$ cat src/rtl/fifo_ctrl.sv
// Pointer control for a synchronous FIFO: accepts requests, derives flags/count from counter pointers.
// Flags and count are combinational; rvalid, sticky errors and the shadow pointer check are registered.
module fifo_ctrl #(
  parameter int ADDR_W   = 3,
  parameter int PTR_W    = ADDR_W + 1,
  parameter int AF_LEVEL = 6,
  parameter int AE_LEVEL = 2
) (
  input  logic              fc_clk,
  input  logic              fc_clear,
  input  logic              fc_wr,
  input  logic              fc_rd,
  input  logic [PTR_W-1:0]  fc_wptr,
  input  logic [PTR_W-1:0]  fc_rptr,
  output logic              fc_we,
  output logic              fc_re,
  output logic [ADDR_W-1:0] fc_waddr,
  output logic [ADDR_W-1:0] fc_raddr,
  output logic              fc_full,
  output logic              fc_empty,
  output logic              fc_afull,
  output logic              fc_aempty,
  output logic [PTR_W-1:0]  fc_count,
  output logic              fc_rvalid,
  output logic              fc_ovf,
  output logic              fc_udf,
  output logic              fc_ptr_err
);

  localparam logic [PTR_W-1:0] AF_LVL = PTR_W'(AF_LEVEL);
  localparam logic [PTR_W-1:0] AE_LVL = PTR_W'(AE_LEVEL);

  logic [PTR_W-1:0] count;
  logic             full;
  logic             empty;
  logic             we;
  logic             re;

  logic             rvalid_q,  rvalid_d;
  logic             ovf_q,     ovf_d;
  logic             udf_q,     udf_d;
  logic             ptr_err_q, ptr_err_d;
  logic [PTR_W-1:0] exp_w_q,   exp_w_d;
  logic [PTR_W-1:0] exp_r_q,   exp_r_d;

  // The extra wrap bit distinguishes full from empty when the address bits match.
  always_comb begin
    count = fc_wptr - fc_rptr;
    empty = (fc_wptr == fc_rptr);
    full  = (fc_wptr[PTR_W-1] != fc_rptr[PTR_W-1]) &&
            (fc_wptr[ADDR_W-1:0] == fc_rptr[ADDR_W-1:0]);
    we    = fc_wr & ~full  & ~fc_clear;
    re    = fc_rd & ~empty & ~fc_clear;
  end

  always_comb begin
    rvalid_d  = re;
    ovf_d     = ovf_q | (fc_wr & full);
    udf_d     = udf_q | (fc_rd & empty);
    exp_w_d   = exp_w_q + PTR_W'(we);
    exp_r_d   = exp_r_q + PTR_W'(re);
    ptr_err_d = ptr_err_q | (fc_wptr != exp_w_q) | (fc_rptr != exp_r_q);
  end

  always_ff @(posedge fc_clk) begin
    if (fc_clear) begin
      rvalid_q  <= 1'b0;
      ovf_q     <= 1'b0;
      udf_q     <= 1'b0;
      ptr_err_q <= 1'b0;
      exp_w_q   <= '0;
      exp_r_q   <= '0;
    end else begin
      rvalid_q  <= rvalid_d;
      ovf_q     <= ovf_d;
      udf_q     <= udf_d;
      ptr_err_q <= ptr_err_d;
      exp_w_q   <= exp_w_d;
      exp_r_q   <= exp_r_d;
    end
  end

  assign fc_we      = we;
  assign fc_re      = re;
  assign fc_waddr   = fc_wptr[ADDR_W-1:0];
  assign fc_raddr   = fc_rptr[ADDR_W-1:0];
  assign fc_full    = full;
  assign fc_empty   = empty;
  assign fc_count   = count;
  assign fc_afull   = (count >= AF_LVL);
  assign fc_aempty  = (count <= AE_LVL);
  assign fc_rvalid  = rvalid_q;
  assign fc_ovf     = ovf_q;
  assign fc_udf     = udf_q;
  assign fc_ptr_err = ptr_err_q;

endmodule

$ cat config.mk
export PLATFORM = asap7
export DESIGN_NAME = fifo_ctrl
export DESIGN_NICKNAME = d
export VERILOG_FILES = /design/src/rtl/fifo_ctrl.sv
export SDC_FILE = /design/constraint.sdc
export NUM_CORES = 1
export LEC_CHECK = 0
export BUFFER_PORTS_ARGS = -buffer_cell BUFx4_ASAP7_75t_R
export CAP_MARGIN = 15
export CORE_AREA = 0.8 0.8 6.5 6.7
export CORNER = TC
export DETAILED_ROUTE_END_ITERATION = 7
export DIE_AREA = 0 0 7.3 7.5
export PLACE_DENSITY = 0.75
export SYNTH_ARGS = -nofsm -noshare
export SYNTH_HDL_FRONTEND = slang
export SYNTH_SLANG_ARGS = --single-unit
$ cat constraint.sdc
# times in ps, capacitances in fF
create_clock -name fc_clk -period 447 [get_ports fc_clk]
set_clock_uncertainty 20 [all_clocks]
set_input_delay 134.1 -clock fc_clk [delete_from_list [all_inputs] [get_ports fc_clk]]
set_output_delay 134.1 -clock fc_clk [all_outputs]
set_load 5 [all_outputs]
==> impl_metrics.env, run 1 <==
export IMPL_vias_per_cell=5.22
export IMPL_grt_usage_pct=6.15
export IMPL_violations="setup timing"
export IMPL_critPathArrivalTime_ps=314
export IMPL_worstPathCellList="BUFx12f -> BUFx3 -> XNOR2x1 -> INVx4 -> OR4x2 -> BUFx6f -> INVx4 -> BUFx4"
export IMPL_synthCells=98
export IMPL_grt_pass1_wl_um=420
export IMPL_max_freq_ghz=2.14
export IMPL_fin_util_pct=56.1
export IMPL_finalHoldViolCount=0
export IMPL_syn_area_per_cell_um2=0.121
export IMPL_synth_comb_area_leader="simple AND/OR/NAND/NOR gates"
export IMPL_required_ps=293
export IMPL_wl_um=252
export IMPL_grt_overflow_total=0
export IMPL_dp_hpwl_um=213
export IMPL_setup_violations=7
export IMPL_pwr_share_clk_pct=22.3
export IMPL_p_int_mw=0.0662
export IMPL_p_leak_nw=17.5
export IMPL_synth_compound_area_share_pct=15.4
export IMPL_p_per_area_nw_per_um2=5480
export IMPL_first_iter_violations=3
export IMPL_setup_tns_ps=-84.9
export IMPL_min_period_ps=468
export IMPL_rsz0062_at_grt="yes"
export IMPL_avgRoutedWirePerCell_um=1.38
export IMPL_worst_pin_slew_ps=49.0
export IMPL_place_congestion=0.476
export IMPL_numCtsBuffers=3
export IMPL_slew_headroom_pct=84.7
export IMPL_fin_nets=156
export IMPL_clk_latency_ps=41
export IMPL_htreeDepth=1
export IMPL_synthAdderAreaFrac_pct=3.44
export IMPL_synth_warnings=1
export IMPL_clockBufferDepth=2
export IMPL_die_w_um=7.30
export IMPL_path_clk_slew_ps=24
export IMPL_initial_utilization_pct=36.9
export IMPL_cts_sinks=12
export IMPL_area_growth_pct=52.0
export IMPL_ys_types=24
export IMPL_drv_cap=0
export IMPL_hp_class="reg -> reg"
export IMPL_firstDrtPassIters=3
export IMPL_die_area_um2=54.8
export IMPL_via_count=956
export IMPL_max_stage_delay_ps=51
export IMPL_yosys_area_share_simple_pct=20.9
export IMPL_rows=21
export IMPL_cts_root_buf="BUFx2"
export IMPL_power_mw=0.0989
export IMPL_status="complete, but fails checks"
export IMPL_synth_xor_area_share_pct=17.7
export IMPL_maxSlewViolCount=0
export IMPL_fp_dieH_um=7.50
export IMPL_grt_pass1_vias=961
export IMPL_cts_tree="done"
export IMPL_crit_type="in -> out"
export IMPL_ys_seq_elements=12
export IMPL_synth_seq_area_share_pct=29.5
export IMPL_irDropWorstVdd_v=0.00277
export IMPL_seqPwrFrac_pct=34.3
export IMPL_port_buffers=31
export IMPL_end_kind="primary output"
export IMPL_ios=32
export IMPL_fin_crit_sh_pct=105
export IMPL_grt_max_degree=8
export IMPL_syn_num_nets=112
export IMPL_syn_cell_area_um2=11.9
export IMPL_cpMaxStageDelayCell="OR4x2"
export IMPL_ant_nets=0
export IMPL_worst_slack_ps=-21.3
export IMPL_drc=0
export IMPL_pwr_share_comb_pct=43.5
export IMPL_swShare_pct=33.1
export IMPL_switching_power_mw=0.0327
export IMPL_start_kind="input pin"
export IMPL_crit_top_cell="INVx4"
export IMPL_drive_gt1_share_pct=59.6
export IMPL_fp_coreArea_um2=32.1
export IMPL_critPathMaxFanout=6
export IMPL_antennaDiodeCount=0
final timing paths:
path / startpoint / end / slack, ps / depth (start not counted)
min: exp_w_q[1] / exp_w_q[1] / 41 / 1
min reg2reg: exp_w_q[1] / exp_w_q[1] / 41 / 1
max reg2reg: exp_r_q[1] / fc_ptr_err / 210 / 4
max: fc_wptr[0] / fc_empty / -21 / 8
cells in the final DEF (no fill, tap or decap), types with 2 or more instances in the layout:
cell type,synthesis,layout
AND2x2,5,5
AND3x1,3,3
AND3x2,2,2
AND4x1,3,3
AO21x1,11,10
BUFx2,7,3
BUFx3,1,14
BUFx4,0,23
BUFx4f,0,6
BUFx6f,0,4
DFFHQNx1,12,12
FAx1,2,2
INVx1,16,14
INVx4,3,3
NOR2x1,3,3
OA211x2,3,3
OR3x1,2,2
OR4x1,3,3
OR4x2,3,3
XNOR2x2,9,9
XOR2x2,3,3
registers in the layout, summed over array words and instances, names as in the netlist:
register,flops
fc_ovf,1
fc_rvalid,1
fc_ptr_err,1
exp_w_q,4
fc_udf,1
exp_r_q,4
synthesized netlist by cell type:
library cell / instances / share of area [%]
AND2x2: 5 / 3.7
AND3x1: 3 / 2.2
AND3x2: 2 / 1.7
AND4x1: 3 / 2.6
AO21x1: 11 / 8.1
AOI211x1: 1 / 1.5
AOI21x1: 1 / 0.98
BUFx2: 7 / 4.3
BUFx3: 1 / 0.74
DFFHQNx1: 12 / 29
FAx1: 2 / 3.4
INVx1: 16 / 5.9
INVx4: 3 / 2.2
NAND2x1: 2 / 1.5
NOR2x1: 3 / 2.2
OA211x2: 3 / 2.9
OA21x2: 1 / 0.86
OAI21x1: 1 / 0.98
OR3x1: 2 / 1.5
OR4x1: 3 / 2.6
OR4x2: 3 / 2.9
XNOR2x1: 1 / 1.5
XNOR2x2: 9 / 12
XOR2x2: 3 / 4.1
final cells by class:
type / count / area (µm²)
fill: 183 / 14.1
multi-input combinational: 59 / 6.88
inverter: 19 / 1.09
tap: 42 / 1.22
clock buffer: 4 / 0.335
sequential: 12 / 3.50
timing repair buffer: 47 / 5.00
metal layers:
| layer | wire length (µm) | track usage, % | vias up | share of wire [%] |
|---|---|---|---|---|
| M3 | 119 | 12.5 | 58 | 47 |
| M7 | 0 | 0 | - | 0 |
| M6 | 0 | 0 | 0 | 0 |
| M2 | 89 | 12.1 | 496 | 35 |
| M1 | - | - | 393 | - |
| M4 | 34 | 2.47 | 9 | 13 |
| M5 | 9 | 2.99 | 0 | 3.6 |
critical path, delay by kind of cell:
kind	cells	cell delay, ps
xor gates and xnor gates	1	26
buffers and inverters	6	100
and+or+nand+nor	1	51
through the flow:
step           area (µm²)  setup slack [ps]  cells  hold slack (ps)
2_1_floorplan        12.1              -106     98             38.4
3_3_place_gp         17.2             -48.9    178             42.1
3_5_place_dp         17.2             -54.8    178             41.7
4_1_cts              18.0             -24.7    183             41.3
5_1_grt              18.0             -29.1    183             43.6
6_report             18.0             -21.3    183             41.1
power by group through the flow:
stage,Clock [mW],Sequential (mW),Combinational (mW)
floorplan,0,0.0350,0.0247
finish,0.0220,0.0339,0.0430
global route,0.0237,0.0339,0.0447
detailed placement,0,0.0352,0.0413
CTS,0.0224,0.0339,0.0433
global placement,0,0.0352,0.0407
cell families (layout without fill, tap and decap cells):
kind of cell | count (synthesis) | after routing
buf+inv | 27 | 70
simple gates | 26 | 26
compound gates | 18 | 18
xor+xnor | 13 | 13
flops | 12 | 12
fa+ha+maj | 2 | 2
timing repair:
action,in CTS,in global routing
resized for setup,13,0
setup buffers,1,0
pin swaps,8,2
endpoints found under the setup margin,8,8
hold buffers,0,0
(Power assumes the default switching activity.)
==> inputs of run 2 (changes only) <==
--- a/config.mk
+++ b/config.mk
@@ -11,6 +11,7 @@
 export CORNER = TC
 export DETAILED_ROUTE_END_ITERATION = 7
 export DIE_AREA = 0 0 7.3 7.5
+export MAX_ROUTING_LAYER = M5
 export PLACE_DENSITY = 0.75
 export SYNTH_ARGS = -nofsm -noshare
 export SYNTH_HDL_FRONTEND = slang
==> run 2 against run 1 <==
The run still ends with setup timing unresolved. Clock-buffer cell count did not move. Setup slack barely moved. Clock power barely moved. Routed wire length fell by 0.40%.
==> impl_metrics.env, run 2 (synthesized netlist as in run 1, its figures left out) <==
export IMPL_timing_hold_ws_ps=41.1
export IMPL_min_period_ps=468
export IMPL_path_clk_slew_ps=23
export IMPL_violations="setup timing"
export IMPL_place_congestion=0.523
export IMPL_avgRoutedWirePerCell_um=1.37
export IMPL_rrSetupSlack_ps=209
export IMPL_wl_um=251
export IMPL_pwr_share_comb_pct=43.5
export IMPL_pwr_share_clk_pct=22.2
export IMPL_max_freq_ghz=2.14
export IMPL_cpMaxStageDelayCell="OR4x2"
export IMPL_critPathMaxFanout=6
export IMPL_grt_pass1_wl_um=421
export IMPL_die_w_um=7.30
export IMPL_fin_util_pct=56.1
export IMPL_p_leak_nw=17.5
export IMPL_worst_slack_ps=-21.3
export IMPL_switching_power_mw=0.0326
export IMPL_grt_max_degree=8
export IMPL_grt_pass1_vias=961
export IMPL_crit_top_cell="INVx4"
export IMPL_seqPwrFrac_pct=34.3
export IMPL_status="complete, but fails checks"
export IMPL_start_kind="input pin"
export IMPL_cts_tree="done"
export IMPL_worst_pin_slew_ps=49.0
export IMPL_fp_dieH_um=7.50
export IMPL_setup_violations=7
export IMPL_p_per_area_nw_per_um2=5480
export IMPL_first_iter_violations=2
export IMPL_final_common_cell="BUFx4"
export IMPL_crit_type="in -> out"
export IMPL_initial_utilization_pct=36.9
export IMPL_critPathArrivalTime_ps=314
export IMPL_firstDrtPassIters=3
export IMPL_placed_area_um2=17.2
export IMPL_drv_cap=0
export IMPL_fin_nets=156
export IMPL_vias_per_cell=5.23
export IMPL_via_count=957
export IMPL_max_stage_delay_ps=51
export IMPL_grt_overflow_total=0
export IMPL_finalHoldViolCount=0
export IMPL_cts_root_buf="BUFx2"
export IMPL_hp_class="reg -> reg"
export IMPL_dp_hpwl_um=213
export IMPL_setup_tns_ps=-84.8
export IMPL_irDropWorstVdd_v=0.00277
export IMPL_p_int_mw=0.0662
export IMPL_clk_latency_ps=41
export IMPL_rows=21
export IMPL_top_regs="exp_r_q: 4 flops, exp_w_q: 4 flops"
export IMPL_antennaDiodeCount=0
export IMPL_ios=32
export IMPL_swShare_pct=33.0
export IMPL_hold_buffers=0
export IMPL_fp_coreArea_um2=32.1
export IMPL_die_area_um2=54.8
export IMPL_slew_headroom_pct=84.7
export IMPL_rsz0062_at_grt="yes"
export IMPL_fin_crit_sh_pct=105
export IMPL_worstPathCellList="BUFx12f -> BUFx3 -> XNOR2x1 -> INVx4 -> OR4x2 -> BUFx6f -> INVx4 -> BUFx4"
export IMPL_end_kind="primary output"
export IMPL_clockBufferDepth=2
export IMPL_htreeDepth=1
export IMPL_port_buffers=31
export IMPL_drive_gt1_share_pct=59.6
export IMPL_required_ps=293
export IMPL_numCtsBuffers=3
export IMPL_layout_common_cells="23 x BUFx4, 14 x INVx1, 14 x BUFx3, 12 x DFFHQNx1, 10 x AO21x1"
export IMPL_maxSlewViolCount=0
export IMPL_grt_usage_pct=8.02
export IMPL_design_area_um2=18.0
export IMPL_drc=0
export IMPL_cts_sinks=12
export IMPL_area_growth_pct=52.0
export IMPL_ant_nets=0
-- run 2: path summary, 6_finish.rpt --
path | start | endpoint | cells past startpoint
worst max-delay path | fc_wptr[0] | fc_empty | 8
worst min-delay path | exp_w_q[1] | exp_w_q[1] | 1
worst max register to register | exp_r_q[1] | fc_ptr_err | 4
worst min register to register | exp_w_q[1] | exp_w_q[1] | 1
-- run 2: timing repair --
item,in CTS,in global routing
setup buffers,1,0
pin swaps,8,2
gates resized for setup,13,0
setup endpoints to repair,8,8
gates cloned,0,0
-- run 2: per-layer routing --
metal | vias up | global-route usage (%) | wire, µm | part of all wire [%]
M7 | - | - | 0 | 0
M6 | 0 | - | 0 | 0
M5 | 0 | 2.92 | 9 | 3.6
M4 | 9 | 1.91 | 31 | 12
M3 | 59 | 12.5 | 119 | 47
M2 | 496 | 12.6 | 90 | 36
M1 | 393 | - | - | -
-- run 2: power groups by stage --
stage	clock network, mW	logic, mW	registers, mW
2_1_floorplan	0	0.0247	0.0350
3_3_place_gp	0	0.0407	0.0352
3_5_place_dp	0	0.0413	0.0352
4_1_cts	0.0224	0.0433	0.0339
5_1_grt	0.0237	0.0447	0.0339
6_report	0.0219	0.0430	0.0339
-- run 2: critical path: cells and delay by family --
family / cells / cell delay, ps
XOR/XNOR: 1 / 26
AND/OR/NAND/NOR: 1 / 51
buffers and inverters: 6 / 100
-- run 2: per-stage QoR --
step	setup slack, ps	power (mW)	std cells
2_1_floorplan	-106	0.0597	98
3_3_place_gp	-48.9	0.0759	178
3_5_place_dp	-54.8	0.0765	178
4_1_cts	-24.8	0.0995	183
5_1_grt	-29.1	0.102	183
6_report	-21.3	0.0988	183
-- run 2: layout make-up --
type / count / area, µm²
Sequential cell: 12 / 3.50
Clock buffer: 4 / 0.335
Multi-Input combinational cell: 59 / 6.88
Fill cell: 183 / 14.1
Tap cell: 42 / 1.22
Timing Repair Buffer: 47 / 5.00
Inverter: 19 / 1.09
==> inputs of run 3 (changes only) <==
--- a/config.mk
+++ b/config.mk
@@ -13,6 +13,7 @@
 export DIE_AREA = 0 0 7.3 7.5
 export MAX_ROUTING_LAYER = M5
 export PLACE_DENSITY = 0.75
+export REMOVE_ABC_BUFFERS = 1
 export SYNTH_ARGS = -nofsm -noshare
 export SYNTH_HDL_FRONTEND = slang
 export SYNTH_SLANG_ARGS = --single-unit
==> run 3 against run 2 <==
The run still ends with setup timing unresolved. Non-clock buffer count is 4 higher. Clock-buffer cell count is 1 lower. Sequential power hardly changed. Setup slack worse by 2.0 ps. Utilization is 1.7 points higher. Cell count is 1.6% higher. Register-to-register slack better by 2 ps. Critical path depth stayed put. First-iteration DRC count grew to 5.0 times the previous value.
==> impl_metrics.env, run 3 (synthesized netlist as in run 1, its figures left out) <==
export IMPL_status="complete, but fails checks"
export IMPL_violations="setup timing"
export IMPL_ant_nets=0
export IMPL_die_area_um2=54.8
export IMPL_fp_coreArea_um2=32.1
export IMPL_drive_gt1_share_pct=59.7
export IMPL_irDropWorstVdd_v=0.00279
export IMPL_p_leak_nw=18.4
export IMPL_cts_root_buf="BUFx2"
export IMPL_top_usage_layer="M2"
export IMPL_critPathMaxFanout=3
export IMPL_grt_use_m4_pct=1.43
export IMPL_fin_util_pct=57.8
export IMPL_drc=0
export IMPL_wl_um=251
export IMPL_htreeDepth=1
export IMPL_via_count=951
export IMPL_ios=32
export IMPL_antennaDiodeCount=0
export IMPL_required_ps=293
export IMPL_m3_usage_pct=11.9
export IMPL_path_clk_slew_ps=20
export IMPL_grt_usage_pct=7.88
export IMPL_firstDrtPassIters=2
export IMPL_grt_max_degree=8
export IMPL_first_iter_violations=10
export IMPL_drv_cap=0
export IMPL_grt_overflow_total=0
export IMPL_numCtsBuffers=3
export IMPL_start_kind="input pin"
export IMPL_setup_violations=7
export IMPL_max_freq_ghz=2.13
export IMPL_hp_class="reg -> reg"
export IMPL_clockBufferDepth=2
export IMPL_finalHoldViolCount=0
export IMPL_timing_hold_ws_ps=39.9
export IMPL_worst_pin_slew_ps=52.2
export IMPL_rows=21
export IMPL_design_area_um2=18.6
export IMPL_grt_pass1_wl_um=424
export IMPL_die_w_um=7.30
export IMPL_critPathArrivalTime_ps=316
export IMPL_grt_pass1_vias=974
export IMPL_fp_dieH_um=7.50
export IMPL_port_buffers=31
export IMPL_rsz0062_at_grt="yes"
export IMPL_m2_usage_pct=13.5
export IMPL_vias_per_cell=5.11
export IMPL_worst_slack_ps=-23.3
export IMPL_top_regs="exp_r_q: 4 flops, exp_w_q: 4 flops"
export IMPL_dp_cells=178
export IMPL_area_growth_pct=56.6
export IMPL_slew_headroom_pct=83.7
export IMPL_crit_type="in -> out"
export IMPL_place_congestion=0.494
export IMPL_fin_crit_sh_pct=105
export IMPL_cts_tree="done"
export IMPL_clk_latency_ps=40
export IMPL_dp_hpwl_um=197
export IMPL_fin_nets=160
export IMPL_layout_common_cells="20 x BUFx4, 17 x BUFx3, 14 x INVx1, 12 x DFFHQNx1, 11 x AO21x1"
export IMPL_finalNonFillerCells=186
export IMPL_cts_sinks=12
export IMPL_placed_area_um2=17.0
export IMPL_power_mw=0.0967
export IMPL_final_common_cell="BUFx4"
export IMPL_avgRoutedWirePerCell_um=1.35
export IMPL_end_kind="primary output"
export IMPL_min_period_ps=470
export IMPL_maxSlewViolCount=0
export IMPL_initial_utilization_pct=36.9
export IMPL_p_per_area_nw_per_um2=5200
==> run 3: cell count changes in the layout (fill, tap and decap cells not counted), moves of 3 or more <==
cell and delta:
BUFx6f +5, BUFx3 +3, BUFx4f -3, BUFx4 -3
==> run 3: what timing repair did <==
action | in CTS | in global routing
setup buffers | 3 | 2
pin swaps | 9 | 1
hold buffers | 0 | 0
setup endpoints to repair | 8 | 8
resized for setup | 27 | 4
==> run 3: area by class of cell <==
cell class,instances,area [µm²]
Timing Repair Buffer,51,5.57
Inverter,19,1.05
Sequential cell,12,3.50
Clock buffer,3,0.219
Tap cell,42,1.22
Fill cell,162,13.6
Multi-Input combinational cell,59,7.03
==> run 3: report_power, final <==
group,switching [mW],internal (mW)
Combinational,0.0213,0.0248
Clock,0.00982,0.00694
Sequential,0.000908,0.0330
==> run 3: routing by layer <==
metal  wire [µm]  up-vias
M4            18       16
M3           118       49
M6             0        0
M2            99      485
M5            15        0
M1             -      401
M7             0        -
==> run 3: path summary, 6_finish.rpt <==
kind / startpoint / slack [ps] / cells after the start / end
max: fc_wptr[0] / -23 / 8 / fc_afull
min: exp_w_q[1] / 40 / 1 / exp_w_q[1]
max reg2reg: exp_r_q[1] / 211 / 4 / fc_ptr_err
min reg2reg: exp_w_q[1] / 40 / 1 / exp_w_q[1]
==> run 3: through the flow <==
step / setup slack (ps) / setup TNS [ps]
3_5_place_dp: -46.7 / -229
3_3_place_gp: -41.5 / -209
4_1_cts: -25.6 / -82.8
5_1_grt: -30.9 / -131
2_1_floorplan: -114 / -258
6_report: -23.3 / -90.2
==> run 3: worst max-delay path, stage by stage <==
cell and delay (ps):
BUFx12f 14, INVx5 6, NAND2x2 9, FAx1 31
FAx1 51, BUFx3 27, AO21x1 23, BUFx6f 21
